$ cat config.mk
export PLATFORM = asap7
export DESIGN_NAME = mem_load_arbiter
export DESIGN_NICKNAME = d
export VERILOG_FILES = /design/src/rtl/mem_load_arbiter_pkg.sv /design/src/rtl/mem_byte_en.sv /design/src/rtl/mem_load_arbiter.sv
export SDC_FILE = /design/constraint.sdc
export NUM_CORES = 1
export LEC_CHECK = 0
export BUFFER_PORTS_ARGS = -buffer_cell BUFx3_ASAP7_75t_R
export CAP_MARGIN = 25
export CORE_MARGIN = 2.5
export CORE_UTILIZATION = 41
export CORNER = BC
export CTS_CLUSTER_DIAMETER = 25
export DETAILED_ROUTE_END_ITERATION = 10
export PLACE_DENSITY = 0.86
export SLEW_MARGIN = 25
export SYNTH_ARGS = -nofsm -noshare
export SYNTH_HDL_FRONTEND = slang
export SYNTH_HIERARCHICAL = 1
export SYNTH_MINIMUM_KEEP_SIZE = 0
export SYNTH_SLANG_ARGS = --single-unit
$ cat constraint.sdc
# times in ps, capacitances in fF
create_clock -name clk -period 550 [get_ports clk]
set_input_delay 82.5 -clock clk [delete_from_list [all_inputs] [get_ports clk]]
set_output_delay 82.5 -clock clk [all_outputs]
set_load 1 [all_outputs]
$ cat src/rtl/mem_load_arbiter_pkg.sv
// Shared types for the program-RAM port arbiter: FSM state encoding and CPU access size codes.
// No logic; latency n/a.
// Backpressure n/a.
package mem_load_arbiter_pkg;

    typedef enum logic [1:0] {
        ST_IDLE    = 2'd0,
        ST_DRAIN   = 2'd1,
        ST_LOAD    = 2'd2,
        ST_RELEASE = 2'd3
    } arb_state_t;

    localparam logic [1:0] SIZE_BYTE = 2'd0;
    localparam logic [1:0] SIZE_HALF = 2'd1;
    localparam logic [1:0] SIZE_WORD = 2'd2;

    localparam logic [3:0] BE_NONE = 4'b0000;
    localparam logic [3:0] BE_WORD = 4'b1111;

endpackage

$ cat src/rtl/mem_byte_en.sv
// Decodes CPU access size and byte offset into a 4-lane write mask.
// Latency: combinational.
// Backpressure: none.
module mem_byte_en
    import mem_load_arbiter_pkg::*;
(
    input  logic [1:0] size,
    input  logic [1:0] offset,
    output logic [3:0] byte_en
);

    always_comb begin
        byte_en = BE_WORD;
        case (size)
            SIZE_BYTE: byte_en = 4'b0001 << offset;
            SIZE_HALF: byte_en = 4'b0011 << offset;
            default:   byte_en = BE_WORD;
        endcase
    end

endmodule

$ cat src/rtl/mem_load_arbiter.sv
// Shares the program-RAM data port between the CPU dBus and a loader; optional loader readback under MEM_ARB_READBACK_EN.
// Latency: RAM command combinational from owner, read response 1 cycle; ld_req rise->ld_gnt 2 cycles, fall->cpu ready 2 cycles.
// Backpressure: cpu_cmd_ready only in IDLE, ld_ready only in LOAD; cpu_hold covers the whole session.
module mem_load_arbiter
    import mem_load_arbiter_pkg::*;
#(
    parameter int ADDR_BITS = 11,
    parameter int CNT_BITS  = 16
) (
    input  logic                 clk,
    input  logic                 reset_n,

    input  logic                 cpu_cmd_valid,
    output logic                 cpu_cmd_ready,
    input  logic                 cpu_cmd_wr,
    input  logic [ADDR_BITS-1:0] cpu_cmd_addr,
    input  logic [1:0]           cpu_cmd_size,
    input  logic [31:0]          cpu_cmd_wdata,
    output logic                 cpu_rsp_valid,
    output logic [31:0]          cpu_rsp_data,
    output logic                 cpu_hold,

    input  logic                 ld_req,
    output logic                 ld_gnt,
    input  logic                 ld_valid,
    output logic                 ld_ready,
    input  logic                 ld_wr,
    input  logic [ADDR_BITS-3:0] ld_addr,
    input  logic [31:0]          ld_wdata,
    output logic                 ld_rsp_valid,
    output logic [31:0]          ld_rsp_data,
    output logic [CNT_BITS-1:0]  ld_count,

    output logic                 ram_en,
    output logic [3:0]           ram_we,
    output logic [ADDR_BITS-3:0] ram_addr,
    output logic [31:0]          ram_wdata,
    input  logic [31:0]          ram_rdata
);

    arb_state_t          state_q, state_d;
    logic                cpu_rd_pend_q;
    logic [CNT_BITS-1:0] ld_count_q;
    logic [3:0]          cpu_be;
    logic                cpu_acc;
    logic                ld_wr_acc;
    logic                ld_rd_ram;

    mem_byte_en u_byte_en (
        .size    (cpu_cmd_size),
        .offset  (cpu_cmd_addr[1:0]),
        .byte_en (cpu_be)
    );

    assign cpu_acc   = (state_q == ST_IDLE) && cpu_cmd_valid;
    assign ld_wr_acc = (state_q == ST_LOAD) && ld_valid && ld_wr;

    always_ff @(posedge clk or negedge reset_n) begin
        if (!reset_n) begin
            state_q <= ST_IDLE;
        end else begin
            state_q <= state_d;
        end
    end

    always_comb begin
        state_d = state_q;
        case (state_q)
            ST_IDLE: begin
                if (ld_req) state_d = ST_DRAIN;
            end
            ST_DRAIN: begin
                // A read accepted in the last IDLE cycle returns during DRAIN
                // without touching the port, so one cycle always suffices.
                if (!ld_req) state_d = ST_IDLE;
                else         state_d = ST_LOAD;
            end
            ST_LOAD: begin
                if (!ld_req) state_d = ST_RELEASE;
            end
            ST_RELEASE: state_d = ST_IDLE;
            default:    state_d = ST_IDLE;
        endcase
    end

    always_comb begin
        cpu_cmd_ready = 1'b0;
        cpu_hold      = 1'b0;
        ld_gnt        = 1'b0;
        ld_ready      = 1'b0;
        ram_en        = 1'b0;
        ram_we        = BE_NONE;
        ram_addr      = cpu_cmd_addr[ADDR_BITS-1:2];
        ram_wdata     = cpu_cmd_wdata;
        case (state_q)
            ST_IDLE: begin
                cpu_cmd_ready = 1'b1;
                ram_en        = cpu_cmd_valid;
                ram_we        = (cpu_cmd_valid && cpu_cmd_wr) ? cpu_be : BE_NONE;
            end
            ST_DRAIN: begin
                cpu_hold = 1'b1;
            end
            ST_LOAD: begin
                cpu_hold  = 1'b1;
                ld_gnt    = 1'b1;
                ld_ready  = 1'b1;
                ram_en    = ld_wr_acc || ld_rd_ram;
                ram_we    = ld_wr_acc ? BE_WORD : BE_NONE;
                ram_addr  = ld_addr;
                ram_wdata = ld_wdata;
            end
            default: begin
                cpu_hold = 1'b1;
            end
        endcase
    end

    always_ff @(posedge clk or negedge reset_n) begin
        if (!reset_n) begin
            cpu_rd_pend_q <= 1'b0;
        end else begin
            cpu_rd_pend_q <= cpu_acc && !cpu_cmd_wr;
        end
    end

    assign cpu_rsp_valid = cpu_rd_pend_q;
    assign cpu_rsp_data  = ram_rdata;

    // Count restarts when a session begins and holds its value after it ends.
    always_ff @(posedge clk or negedge reset_n) begin
        if (!reset_n) begin
            ld_count_q <= '0;
        end else if ((state_q == ST_IDLE) && ld_req) begin
            ld_count_q <= '0;
        end else if (ld_wr_acc && !(&ld_count_q)) begin
            ld_count_q <= ld_count_q + 1'b1;
        end
    end

    assign ld_count = ld_count_q;

`ifdef MEM_ARB_READBACK_EN
    logic ld_rd_pend_q;

    assign ld_rd_ram = (state_q == ST_LOAD) && ld_valid && !ld_wr;

    always_ff @(posedge clk or negedge reset_n) begin
        if (!reset_n) begin
            ld_rd_pend_q <= 1'b0;
        end else begin
            ld_rd_pend_q <= ld_rd_ram;
        end
    end

    assign ld_rsp_valid = ld_rd_pend_q;
    assign ld_rsp_data  = ram_rdata;
`else
    // Loader reads are still handshaken in LOAD but never reach the RAM.
    assign ld_rd_ram    = 1'b0;
    assign ld_rsp_valid = 1'b0;
    assign ld_rsp_data  = '0;
`endif

endmodule

$ cat asap7_excerpts/config.mk
# Some lines of asap7/config.mk
# The design's config.mk overrides what is set with ?=.
export DONT_USE_CELLS          = *x1p*_ASAP7* *xp*_ASAP7*
export DONT_USE_CELLS          += SDF* ICG*
export IO_PLACER_H             ?= M4
export IO_PLACER_V             ?= M5
export MIN_ROUTING_LAYER       ?= M2
export MIN_CLK_ROUTING_LAYER   ?= M4
export MAX_ROUTING_LAYER       ?= M7
$ cat asap7_excerpts/tech.lef
# Some lines of asap7/lef/asap7_tech_1x_201209.lef
LAYER M2
  TYPE ROUTING ;
  DIRECTION HORIZONTAL ;
  WIDTH 0.018 ;
  PITCH 0.045 0.036 ;
END M2
LAYER M3
  TYPE ROUTING ;
  DIRECTION VERTICAL ;
  PITCH 0.036 ;
  WIDTH 0.018 ;
END M3
LAYER M4
  TYPE ROUTING ;
  DIRECTION HORIZONTAL ;
  PITCH 0.048 ;
  WIDTH 0.024 ;
END M4
LAYER M5
  TYPE ROUTING ;
  DIRECTION VERTICAL ;
  PITCH 0.048 ;
  WIDTH 0.024 ;
END M5
LAYER M6
  TYPE ROUTING ;
  DIRECTION HORIZONTAL ;
  PITCH 0.064 ;
  WIDTH 0.032 ;
END M6
LAYER M7
  TYPE ROUTING ;
  DIRECTION VERTICAL ;
  PITCH 0.064 ;
  WIDTH 0.032 ;
  TYPE ROUTING ;
  DIRECTION VERTICAL ;
END M7
# Some lines of asap7/lef/asap7sc7p5t_28_R_1x_220121a.lef
SITE asap7sc7p5t
  CLASS CORE ;
  SIZE 0.054 BY 0.270 ;
END asap7sc7p5t
$ cat asap7_excerpts/setRC.tcl
# Some lines of asap7/setRC.tcl
# Resistance in kohm and capacitance in fF, per um of wire. Final timing uses extracted values instead.
set_layer_rc -layer M2 -resistance 4.62311E-02 -capacitance 1.84542E-01
set_layer_rc -layer M3 -resistance 3.63251E-02 -capacitance 1.53955E-01
set_layer_rc -layer M4 -resistance 2.03083E-02 -capacitance 1.89434E-01
set_layer_rc -layer M5 -resistance 1.93005E-02 -capacitance 1.71593E-01
set_layer_rc -layer M6 -resistance 1.18619E-02 -capacitance 1.76146E-01
set_layer_rc -layer M7 -resistance 1.25311E-02 -capacitance 1.47030E-01
set_wire_rc -signal -resistance 3.23151E-02 -capacitance 1.73323E-01
set_wire_rc -clock -resistance 5.13971E-02 -capacitance 1.44549E-01
$ cat asap7_excerpts/cells.lib
/* Excerpt of the cell library that the flow read, with its values unchanged. It holds, for a
   selection of cell families, the type with the most total area after synthesis of the first run.
   Some cells of the worst setup path after layout of the first run are included. Delay tables are
   given for some arcs of that path. Where several tables fit an arc's edges, the slowest sets its
   delay; tables that set no delay on this path are left out. Units and nominal conditions, the same
   in each file, are given once. Everything else is left out. */
/* asap7/lib/NLDM/asap7sc7p5t_AO_RVT_FF_nldm_211120.lib.gz */
library (asap7sc7p5t_AO_RVT_FF_nldm_211120) {
  delay_model : table_lookup;
  capacitive_load_unit (1,ff);
  leakage_power_unit : "1pW";
  time_unit : "1ps";
  voltage_unit : "1V";
  input_threshold_pct_fall : 50;
  input_threshold_pct_rise : 50;
  nom_temperature : 0;
  nom_voltage : 0.77;
  output_threshold_pct_fall : 50;
  output_threshold_pct_rise : 50;
  slew_lower_threshold_pct_fall : 10;
  slew_lower_threshold_pct_rise : 10;
  slew_upper_threshold_pct_fall : 90;
  slew_upper_threshold_pct_rise : 90;
  operating_conditions (PVT_0P77V_0C) {
    process : 1;
    temperature : 0;
    voltage : 0.77;
  }
  lu_table_template (delay_template_7x7_x1) {
    variable_1 : input_net_transition;
    variable_2 : total_output_net_capacitance;
  }
  cell (AO21x1_ASAP7_75t_R) {
    area : 0.08748;
    leakage_power () {
      value : 82.0151;
    }
    pin (Y) {
      direction : output;
      function : "(A1 * A2) + (B)";
      timing () {
        related_pin : "B";
        timing_sense : positive_unate;
        timing_type : combinational;
        when : "(!A1 * A2)";
        cell_rise (delay_template_7x7_x1) {
          index_1 ("5, 10, 20, 40, 80, 160, 320");
          index_2 ("0.72, 1.44, 2.88, 5.76, 11.52, 23.04, 46.08");
          values ( \
            "10.343, 12.4777, 16.3956, 24.0208, 39.1377, 69.298, 129.574", \
            "11.8318, 13.9384, 17.8686, 25.4949, 40.6422, 70.8095, 131.094", \
            "13.9533, 16.1035, 20.0729, 27.7224, 42.8609, 73.0289, 133.312", \
            "16.7949, 18.9545, 22.9151, 30.5959, 45.7958, 75.9679, 136.258", \
            "20.3276, 22.5761, 26.5879, 34.2678, 49.4493, 79.7124, 140.036", \
            "24.4726, 26.9243, 31.0385, 38.7229, 53.9251, 84.197, 144.622", \
            "28.6874, 31.5124, 35.9731, 43.7917, 58.9716, 89.3005, 149.705" \
          );
        }
      }
    }
    pin (A1) {
      direction : input;
      capacitance : 0.620008;
    }
    pin (A2) {
      direction : input;
      capacitance : 0.634173;
    }
    pin (B) {
      direction : input;
      capacitance : 0.634463;
    }
  }
}
/* asap7/lib/NLDM/asap7sc7p5t_INVBUF_RVT_FF_nldm_220122.lib.gz */
library (asap7sc7p5t_INVBUF_RVT_FF_nldm_211120) {
  cell (BUFx2_ASAP7_75t_R) {
    area : 0.0729;
    leakage_power () {
      value : 86.9786;
    }
    pin (Y) {
      direction : output;
      function : "A";
    }
    pin (A) {
      direction : input;
      capacitance : 0.577042;
    }
  }
  cell (INVx1_ASAP7_75t_R) {
    area : 0.04374;
    leakage_power () {
      value : 32.6162;
    }
    pin (Y) {
      direction : output;
      function : "!A";
    }
    pin (A) {
      direction : input;
      capacitance : 0.683716;
    }
  }
}
/* asap7/lib/NLDM/asap7sc7p5t_SIMPLE_RVT_FF_nldm_211120.lib.gz */
library (asap7sc7p5t_SIMPLE_RVT_FF_nldm_250407) {
  lu_table_template (delay_template_7x7) {
    variable_1 : input_net_transition;
    variable_2 : total_output_net_capacitance;
  }
  cell (AND3x1_ASAP7_75t_R) {
    area : 0.08748;
    cell_leakage_power : 64.4823;
    leakage_power () {
      value : 64.4823;
    }
    pin (Y) {
      direction : output;
      function : "(A * B * C)";
    }
    pin (A) {
      direction : input;
      capacitance : 0.653322;
    }
    pin (B) {
      direction : input;
      capacitance : 0.612447;
    }
    pin (C) {
      direction : input;
      capacitance : 0.645417;
    }
  }
  cell (AND4x1_ASAP7_75t_R) {
    area : 0.10206;
    pin (Y) {
      direction : output;
      function : "(A * B * C * D)";
      timing () {
        related_pin : "A";
        timing_sense : positive_unate;
        timing_type : combinational;
        cell_rise (delay_template_7x7) {
          index_1 ("5, 10, 20, 40, 80, 160, 320");
          index_2 ("0.72, 1.44, 2.88, 5.76, 11.52, 23.04, 46.08");
          values ( \
            "19.0343, 21.9196, 26.763, 35.1599, 50.6907, 81.0058, 141.408", \
            "20.1919, 23.0759, 27.9072, 36.3079, 51.8426, 82.1656, 142.56", \
            "22.7831, 25.654, 30.4707, 38.8797, 54.4157, 84.7502, 145.151", \
            "26.5672, 29.4923, 34.4487, 42.9974, 58.6001, 88.9564, 149.341", \
            "32.1184, 34.9977, 39.8546, 48.3928, 64.3509, 94.8272, 155.25", \
            "40.0788, 43.1041, 48.04, 56.4887, 72.2056, 102.867, 163.706", \
            "51.695, 55.0358, 60.1976, 68.893, 84.6204, 115.229, 175.99" \
          );
        }
      }
    }
    pin (A) {
      direction : input;
      capacitance : 0.65759;
    }
    pin (B) {
      direction : input;
      capacitance : 0.613859;
    }
    pin (C) {
      direction : input;
      capacitance : 0.612111;
    }
    pin (D) {
      direction : input;
      capacitance : 0.630056;
    }
  }
}
/* asap7/lib/NLDM/asap7sc7p5t_SEQ_RVT_FF_nldm_220123.lib */
library (asap7sc7p5t_SEQ_RVT_FF_nldm_220123) {
  cell (DFFASRHQNx1_ASAP7_75t_R) {
    area : 0.37908;
    leakage_power () {
      value : 190.671;
    }
    pin (QN) {
      direction : output;
      function : "IQN";
    }
    pin (CLK) {
      direction : input;
      capacitance : 0.503152;
    }
    pin (D) {
      direction : input;
      capacitance : 0.623429;
    }
    pin (RESETN) {
      direction : input;
      capacitance : 0.802909;
    }
    pin (SETN) {
      direction : input;
      capacitance : 1.16446;
    }
    ff (IQN,IQNN) {
      clear : "!SETN";
      clocked_on : "CLK";
      next_state : "!D";
      preset : "!RESETN";
    }
  }
}
Cells and area after synthesis of the first run, for the excerpt's cell types
- cells by type (cell ; count ; area of all instances (um2)):
    DFFASRHQNx1 ; 19 ; 7.203
    BUFx2 ; 80 ; 5.832
    AND3x1 ; 53 ; 4.636
    AO21x1 ; 51 ; 4.461
    INVx1 ; 27 ; 1.181
    AND4x1 ; 2 ; 0.204
    types not in the excerpt (24) ; 68 ; 7.407
    total ; 300 ; 30.924

Slew, load and delay along the final worst setup path of the first run
Extracted parasitics: loads include the wires, and delays are computed at the effective capacitance, not at the whole load.
- path type: reg2out
- launch clock arrival: 33.9 ps
- arc by arc (cell ; timing arc ; transitions ; wire delay to the input (ps) ; input transition (ps) ; output load (fF) ; cell delay (ps) ; arrival at the output (ps)):
    DFFASRHQNx1 ; CLK->QN ; rise->fall ; 0.0 ; 23.9 ; 3.41 ; 53.5 ; 87.5
    INVx1 ; A->Y ; fall->rise ; 0.3 ; 30.3 ; 8.28 ; 33.6 ; 121.4
    BUFx3 ; A->Y ; rise->rise ; 0.3 ; 55.3 ; 26.50 ; 40.3 ; 162.1
    AND4x1 ; A->Y ; rise->rise ; 9.8 ; 67.8 ; 9.82 ; 57.3 ; 229.1
    AO21x1 ; B->Y ; rise->rise ; 1.4 ; 66.7 ; 0.79 ; 19.4 ; 249.9
    BUFx3 ; A->Y ; rise->rise ; 0.1 ; 8.7 ; 1.56 ; 12.8 ; 262.7
- data arrival time: 263.0 ps
- data required time: 467.5 ps
- path slack: 204.5 ps

==> results of run 1 <==
## worst max-delay path, cell delays in order (launching register included)
cell and delay [ps]:
DFFASRHQNx1 54, INVx1 34, BUFx3 40, AND4x1 57
AO21x1 19, BUFx3 13
## area by class of cell
type / count / area [sq um]
fill: 433 / 28.8
inverter: 28 / 1.25
clock buffer: 4 / 0.292
tie: 52 / 2.27
sequential: 19 / 7.20
tap: 62 / 1.81
timing repair buffer: 163 / 14.4
multi-input combinational: 169 / 16.3
## per-layer routing
| metal | global-route usage, % | vias up | wire length (microns) |
|---|---|---|---|
| M1 | - | 1172 | - |
| M2 | 9.63 | 1448 | 278 |
| M3 | 12.9 | 319 | 490 |
| M4 | 11.1 | 136 | 342 |
| M5 | 4.54 | 12 | 132 |
| M6 | 0.192 | 0 | 1 |
| M7 | 0 | - | 0 |
## cell usage after synthesis (2+ instances only)
library cell	count	area, sq um
AND2x2	10	0.875
AND3x1	53	4.64
AND4x1	2	0.204
AO21x1	51	4.46
AO221x1	4	0.583
AOI211x1	2	0.350
AOI21x1	2	0.233
BUFx2	80	5.83
BUFx6f	2	0.292
DFFASRHQNx1	19	7.20
INVx1	27	1.18
NAND2x1	3	0.262
NOR2x1	6	0.525
OA21x2	4	0.408
OAI21x1	3	0.350
OR2x2	4	0.350
OR3x1	5	0.437
OR3x4	2	0.262
OR4x1	5	0.510
OR4x2	2	0.233
XNOR2x2	5	0.802
## report_power, final
group	leakage, nW	switching [mW]	internal [mW]
logic	23.7	0.121	0.149
registers	1.92	0.00802	0.0383
clock network	0.174	0.0166	0.00975
## registers in the layout, indices dropped and copies added, names as in the netlist
name           count
ld_count          16
state_q            2
cpu_rsp_valid      1
## worst max-delay path by stage
stage / to / slack (ps)
2_1_floorplan: ld_ready / 320
3_3_place_gp: ram_we[0] / 234
3_5_place_dp: ram_wdata[8] / 231
4_1_cts: ram_wdata[8] / 190
5_1_grt: ram_wdata[8] / 190
6_report: ram_en / 204
## placed cells by master, fill, tap and decap left out
master,synthesis,final
AND2x2,10,10
AND3x1,53,53
AND4x1,2,2
AND5x1,1,1
AO21x1,51,51
AO221x1,4,4
AO221x2,1,1
AOI211x1,2,2
AOI21x1,2,2
BUFx10,0,1
BUFx2,80,4
BUFx3,0,161
BUFx6f,2,1
DFFASRHQNx1,19,19
INVx1,27,27
INVx3,1,1
NAND2x1,3,3
NOR2x1,6,6
NOR3x1,1,1
OA211x2,1,1
OA21x2,4,4
OAI21x1,3,3
OR2x2,4,4
OR3x1,5,5
OR3x2,1,1
OR3x4,2,2
OR4x1,5,5
OR4x2,2,2
OR5x1,1,1
TIEHIx1,1,19
TIELOx1,1,33
XNOR2x2,5,5
## cell families after synthesis
family,share of synthesized area (%)
AOI/OAI and AO/OA,21.5
buffers and inverters,23.9
DFF,23.3
and+or+nand+nor,28.4
xor gates and xnor gates,2.59
other,0.283
==> flow_summary.yaml, run 1 <==
detailed_routing:
  dr_total_vias: 3087
  drcViolationCount: 0
  vias_per_cell: 6.21
  wl_per_cell_microns: 2.51
  firstDrtPassIters: 4
  detail-route-antenna-nets: 0
  wl_mm: 1.25
  drt_iter0_drc: 117
placed_design:
  dpl_worst_slack_ps: 231
  dpl-instance-area_sq_um: 42.9
  port_buffers: 159
  gp_congestion: 0.595
  placedCellCount: 491
  dp.final_hpwl_mm: 1.11
flow_run:
  maxCapViolations: 0
final_layout:
  final_cell_area_sq_um: 43.5
  drive_gt1_share_pct: 45.5
  post-route-util_pct: 60.2
  final_cell_count_no_fill: 497
  antennaDiodeCount: 0
  area_growth_pct: 40.7
  layout.nets: 561
global_route:
  grt_start_max_net_pins: 48
  grt_pass1_wl_mm: 1.79
  global_route.usage.total_pct: 7.59
  first_global_vias: 3023
  grt-ovfl-total: 0
clock_network:
  clkTransAtPathRegs_ps: 25
  hold_buffers: 0
  postCtsSetupBuffers: 0
  cts_root_buf: "BUFx2"
  worstSkewPairLatency_ps: 35
  cts_made_buffers: 3
  cts_resized: 0
  ctsHtreeMaxLevel: 1
  clockBufferDepth: 2
  cts_tree: "done"
  cts.sinks: 19
timing:
  whs_ps: 44.6
  fin_crit_ps: 346
  relSlewSlack_pct: 74.9
  tightest_slew_ps: 80.2
  skew_ps: 3.07
  finalSetupTns_ps: 0
  fmax_mhz: 2890
  setup_viol: 0
  rsz0062_at_grt: "false"
  fin_ws_ps: 204
  hold_violations: 0
  fin_crit_sh_pct: 62.8
  slew_violations: 0
synth:
  synth-main-ff-cell: "DFFASRHQNx1"
  synth_cell_types: 30
  syn_area_per_cell_sq_um: 0.103
  seq_area_frac_synth_pct: 23.3
  ys_ff_latch: 19
  yosys_warnings: 33
  postSynthCellCount: 300
  synthArstFlopShare_pct: 100
  synth_area_sq_um: 30.9
critical_path:
  worstPathArrival_ps: 263
  cp-startpoint: "state_q[1]"
  reg2reg_slack_ps: 262
  r2r-end: "ld_count[0]"
  critical_path_class: "register to output port"
  r2r-start: "state_q[1]"
  crit_path_end_kind: "output port"
  cp-start-kind: "register"
  r2r_cells: 6
  worstPathMaxFanout: 34
  crit_required_ps: 468
floorplan:
  fp.dieArea_sq_um: 187
  initial_core_util_pct: 42.8
  ios: 257
  die_w_microns: 13.7
  fp-row-count: 31
  die_h_microns: 13.7
  core_sq_um: 72.3
status:
  status: "completed"
min_path:
  holdPathEnd: "ld_count[15]"
  hold_depth: 1
  hold_class: "register to register"
  hp-start: "ld_count[15]"
pwr:
  p_total_uw: 343
  power_density_nw_per_um2: 7870
  p_leak_nw: 25.8
  ir_drop_mv: 2.13
Power figures use the tool's default switching activity.
==> run 2: changes to the inputs <==
--- a/config.mk
+++ b/config.mk
@@ -5,14 +5,15 @@
 export SDC_FILE = /design/constraint.sdc
 export NUM_CORES = 1
 export LEC_CHECK = 0
+export ABC_AREA = 1
 export BUFFER_PORTS_ARGS = -buffer_cell BUFx3_ASAP7_75t_R
 export CAP_MARGIN = 25
 export CORE_MARGIN = 2.5
-export CORE_UTILIZATION = 41
+export CORE_UTILIZATION = 36
 export CORNER = BC
 export CTS_CLUSTER_DIAMETER = 25
 export DETAILED_ROUTE_END_ITERATION = 10
-export PLACE_DENSITY = 0.86
+export PLACE_DENSITY = 0.77
 export SLEW_MARGIN = 25
 export SYNTH_ARGS = -nofsm -noshare
 export SYNTH_HDL_FRONTEND = slang
==> constraint.sdc (replaced) <==
# times in ps, capacitances in fF
create_clock -name clk -period 306 [get_ports clk]
set_input_delay 45.9 -clock clk [delete_from_list [all_inputs] [get_ports clk]]
set_output_delay 45.9 -clock clk [all_outputs]
set_load 1 [all_outputs]
==> flow_summary.yaml, run 2 <==
timing:
  slew_violations: 0
  whs_ps: 10.8
  relSlewSlack_pct: 71.9
  finalSetupTns_ps: 0
  skew_ps: 2.79
  fin_crit_sh_pct: 88.1
  fmax_mhz: 3710
  setup_viol: 0
  fin_crit_ps: 270
  tightest_slew_ps: 89.9
  hold_violations: 0
  rsz0062_at_grt: "false"
placed_design:
  gp_congestion: 0.502
  dp.final_hpwl_mm: 1.12
  port_buffers: 159
floorplan:
  core_sq_um: 91.9
  ios: 257
  die_w_microns: 14.8
  initial_core_util_pct: 37.4
  die_h_microns: 14.8
  fp-row-count: 35
  fp.dieArea_sq_um: 218
synth:
  synthTopCellsByArea: "DFFASRHQNx1 (21%), BUFx2 (16%), AND2x2 (13%), AO21x1 (13%), NOR2x1 (6.4%)"
  postSynthCellCount: 331
  synth_top_area_cell: "DFFASRHQNx1"
  yosys-top-cells-count: "BUFx2 (75), AND2x2 (51), AO21x1 (51), INVx1 (29), NOR2x1 (25)"
  synth_area_sq_um: 34.4
  synth-main-ff-cell: "DFFASRHQNx1"
  ys_ff_latch: 19
  synthArstFlopShare_pct: 100
  seq_area_frac_synth_pct: 21.0
  yosys_warnings: 33
  synth_cell_types: 20
  syn_area_per_cell_sq_um: 0.104
  yosysMostFrequentCell: "BUFx2"
  yosys.area.top_type_share_pct: 21.0
pwr:
  ir_drop_mv: 3.91
  power_density_nw_per_um2: 12500
  p_leak_nw: 27.2
global_route:
  grt_start_max_net_pins: 45
  global_route.usage.total_pct: 6.37
  grt_pass1_wl_mm: 1.76
  grt-ovfl-total: 0
  first_global_vias: 3025
detailed_routing:
  drt_iter0_drc: 76
  wl_per_cell_microns: 2.28
  drcViolationCount: 0
  vias_per_cell: 5.64
  dr_total_vias: 3042
  wl_mm: 1.23
  detail-route-antenna-nets: 0
  firstDrtPassIters: 3
critical_path:
  critical_path_class: "register to output port"
  crit_path_end_kind: "output port"
  worstPathArrival_ps: 224
  worstPathMaxFanout: 44
  cp-start-kind: "register"
  crit_required_ps: 260
final_layout:
  largest_reg_flops: 16
  layout.nets: 595
  final_cell_mix: "BUFx3 (162), AND2x2 (51), AO21x1 (51)"
  antennaDiodeCount: 0
  post-route-util_pct: 51.3
  area_growth_pct: 37.2
  drive_gt1_share_pct: 50.5
  final_common_cell: "BUFx3"
clock_network:
  cts_root_buf: "BUFx2"
  worstSkewPairLatency_ps: 34
  cts_resized: 0
  cts.sinks: 19
  ctsHtreeMaxLevel: 1
  clockBufferDepth: 2
  postCtsSetupBuffers: 0
  hold_buffers: 0
  clkTransAtPathRegs_ps: 25
  cts_tree: "done"
  cts_made_buffers: 3
flow_run:
  maxCapViolations: 0
min_path:
  hold_class: "input pin to asynchronous set/reset pin"
status:
  status: "completed"
[run 2: cell types whose count changed after synthesis, sizes merged, moves of 5 or more]
cell and change:
AO221 -5, NAND2 +19, OR3 -8, AOI21 +8, AND2 +41, XNOR2 -5, OR4 -7, OAI21 +14
AND3 -48, NOR2 +29
[run 2: power by group]
group | leakage, nW | total (mW) | switching (mW) | internal (mW)
Clock | 0.174 | 0.0468 | 0.0293 | 0.0175
Sequential | 1.92 | 0.0744 | 0.00803 | 0.0663
Combinational | 25.1 | 0.469 | 0.204 | 0.265
Total | 27.2 | 0.590 | 0.241 | 0.349
[run 2: layout make-up]
class	instances	area (sq um)
multi-input combinational	200	19.7
fill	497	44.7
timing repair buffer	162	14.2
clock buffer	4	0.292
tap	70	2.04
tie	52	2.27
sequential	19	7.20
inverter	32	1.46
[run 2: path summary, 6_finish.rpt]
path | from | to | slack [ps] | cells after the start
min in group clk | ld_req | state_q[0] | 15 | 2
worst max register to register | ld_count[0] | ld_count[14] | 81 | 7
worst min-delay path | reset_n | ld_count[0] | 11 | 1
max in group asynchronous | reset_n | ld_count[15] | 284 | 1
worst min register to register | ld_count[15] | ld_count[15] | 44 | 1
worst max-delay path | state_q[0] | ram_wdata[12] | 36 | 6
[run 2: through the flow]
| step | instance area [sq um] | setup slack [ps] | std cells | power (mW) |
|---|---|---|---|---|
| floorplan | 36.5 | 113 | 381 | 0.365 |
| global placement | 46.8 | 84.0 | 535 | 0.549 |
| detailed placement | 46.8 | 82.1 | 535 | 0.552 |
| CTS | 47.1 | 41.2 | 539 | 0.599 |
| global route | 47.1 | 28.8 | 539 | 0.621 |
| finish | 47.1 | 36.4 | 539 | 0.590 |
[run 2: cell families after synthesis]
family	synth area share [%]
buffers and inverters	21.4
xor gates and xnor gates	1.87
AOI/OAI and AO/OA	22.2
DFF	21.0
other	0.255
and+or+nand+nor	33.3
[run 2: worst max-delay path, stage by stage, from the launching register on]
cell	delay (ps)
DFFASRHQNx1	48
INVx1	17
NOR2x2	14
BUFx3	33
AND2x2	30
AO21x1	17
BUFx3	14
[run 2: metal layers]
layer	GRT usage (%)	wire length [microns]
M2	11.8	367
M3	11.0	449
M4	4.43	226
M5	4.32	181
M6	0.169	1
M7	0	0
==> run 3: changes to the inputs <==
--- a/config.mk
+++ b/config.mk
@@ -5,15 +5,14 @@
 export SDC_FILE = /design/constraint.sdc
 export NUM_CORES = 1
 export LEC_CHECK = 0
-export ABC_AREA = 1
 export BUFFER_PORTS_ARGS = -buffer_cell BUFx3_ASAP7_75t_R
 export CAP_MARGIN = 25
-export CORE_MARGIN = 2.5
-export CORE_UTILIZATION = 36
+export CORE_MARGIN = 1.2
+export CORE_UTILIZATION = 34
 export CORNER = BC
 export CTS_CLUSTER_DIAMETER = 25
 export DETAILED_ROUTE_END_ITERATION = 10
-export PLACE_DENSITY = 0.77
+export PLACE_DENSITY = 0.76
 export SLEW_MARGIN = 25
 export SYNTH_ARGS = -nofsm -noshare
 export SYNTH_HDL_FRONTEND = slang
==> flow_summary.yaml, run 3 (synthesized netlist as in run 1, its figures left out) <==
final_layout:
  final_cell_area_sq_um: 43.4
  fill_cells: 470
  area_growth_pct: 40.5
  post-route-util_pct: 50.1
  layout.nets: 560
  largest_reg_flops: 16
  final_cell_mix: "BUFx3 (162), AND3x1 (53), AO21x1 (51)"
  final_cell_count_no_fill: 502
  drive_gt1_share_pct: 45.4
  final_common_cell: "BUFx3"
  antennaDiodeCount: 0
timing:
  whs_ps: 8.87
  rsz0062_at_grt: "false"
  fmax_mhz: 3830
  skew_ps: 2.84
  slew_violations: 0
  fin_crit_sh_pct: 85.3
  finalSetupTns_ps: 0
  relSlewSlack_pct: 70.8
  fin_crit_ps: 261
  setup_viol: 0
  fin_ws_ps: 45.1
  tightest_slew_ps: 93.4
  hold_violations: 0
pwr:
  ir_drop_mv: 4.71
  power_density_nw_per_um2: 13800
  pwr-share-seq_pct: 13.5
  p_leak_nw: 25.5
  p_comb_share_pct: 78.5
  pwr-share-clk_pct: 8.0
  p_int_uw: 343
  switchingPower_uw: 256
  swShare_pct: 42.8
  p_total_uw: 599
clock_network:
  cts.sinks: 19
  clkTransAtPathRegs_ps: 26
  cts_tree: "done"
  worstSkewPairLatency_ps: 35
  cts_resized: 0
  cts_made_buffers: 3
  hold_buffers: 0
  postCtsSetupBuffers: 0
  ctsHtreeMaxLevel: 1
  cts_root_buf: "BUFx2"
  clockBufferDepth: 2
detailed_routing:
  vias_per_cell: 6.06
  drt_iter0_drc: 128
  drcViolationCount: 0
  firstDrtPassIters: 2
  dr_total_vias: 3040
  detail-route-antenna-nets: 0
  wl_microns: 943
  wl_per_cell_microns: 1.88
floorplan:
  fp.dieArea_sq_um: 142
  die_w_microns: 11.9
  ios: 257
  fp-row-count: 34
  die_h_microns: 11.9
  initial_core_util_pct: 35.6
  core_sq_um: 86.8
placed_design:
  dpl_worst_slack_ps: 73.2
  gp_congestion: 0.546
  dpl-instance-area_sq_um: 43.1
  port_buffers: 159
  placedCellCount: 498
  dp.final_hpwl_microns: 810
critical_path:
  worstPathArrival_ps: 215
  crit_required_ps: 260
  cp-start-kind: "register"
  worstPathMaxFanout: 42
  crit_path_end_kind: "output port"
  critical_path_class: "register to output port"
global_route:
  first_global_vias: 2978
  global_route.usage.total_pct: 7.66
  grt_start_max_net_pins: 44
  grt_pass1_wl_mm: 1.42
  grt-ovfl-total: 0
status:
  status: "completed"
min_path:
  hold_class: "input pin to asynchronous set/reset pin"
flow_run:
  maxCapViolations: 0
-- run 3: cell count changes in the layout (fill, tap and decap cells not counted), sizes merged, moves of 8 or more --
cell   before  now
NAND2      22    3
AND3        5   53
OAI21      17    3
AOI21      10    2
NOR2       35    6
OR3         0    8
AND2       51   10
-- run 3: final cells by class --
class	count	area (sq um)	area share (%)
multi-input combinational	169	16.3	37.4
tie	52	2.27	5.23
timing repair buffer	162	14.2	32.6
inverter	28	1.25	2.89
tap	68	1.98	4.56
clock buffer	3	0.219	0.503
sequential	19	7.20	16.6
clock inverter	1	0.0875	0.201
-- run 3: layer usage --
layer  up-vias  track usage (%)  wire (microns)
M3         266             13.4             376
M7           -                0               0
M1        1170                -               -
M4         142             7.61             193
M5          10             4.11             100
M6           0            0.270               0
M2        1452             13.1             271
-- run 3: power by group through the flow --
stage               sequential [mW]  combinational [mW]  clock [mW]
floorplan                    0.0793               0.302           0
global placement             0.0823               0.472           0
detailed placement           0.0829               0.473           0
CTS                          0.0809               0.474      0.0479
global route                 0.0820               0.492      0.0510
finish                       0.0810               0.470      0.0476
-- run 3: critical path, stage by stage, from the launching register on --
cell,delay [ps]
DFFASRHQNx1,54
INVx1,18
BUFx3,36
AND3x1,29
AO21x1,12
BUFx3,13
-- run 3: worst paths after layout --
path                                from  slack (ps)  cells after the start            end
max reg2reg                  ld_count[0]          68                      5   ld_count[12]
max in group asynchronous        reset_n         283                      1   ld_count[14]
min in group clk           cpu_cmd_valid          18                      2  cpu_rsp_valid
min                              reset_n           9                      1    ld_count[6]
min reg2reg                 ld_count[15]          43                      1   ld_count[15]
max                           state_q[1]          45                      5   ram_wdata[4]
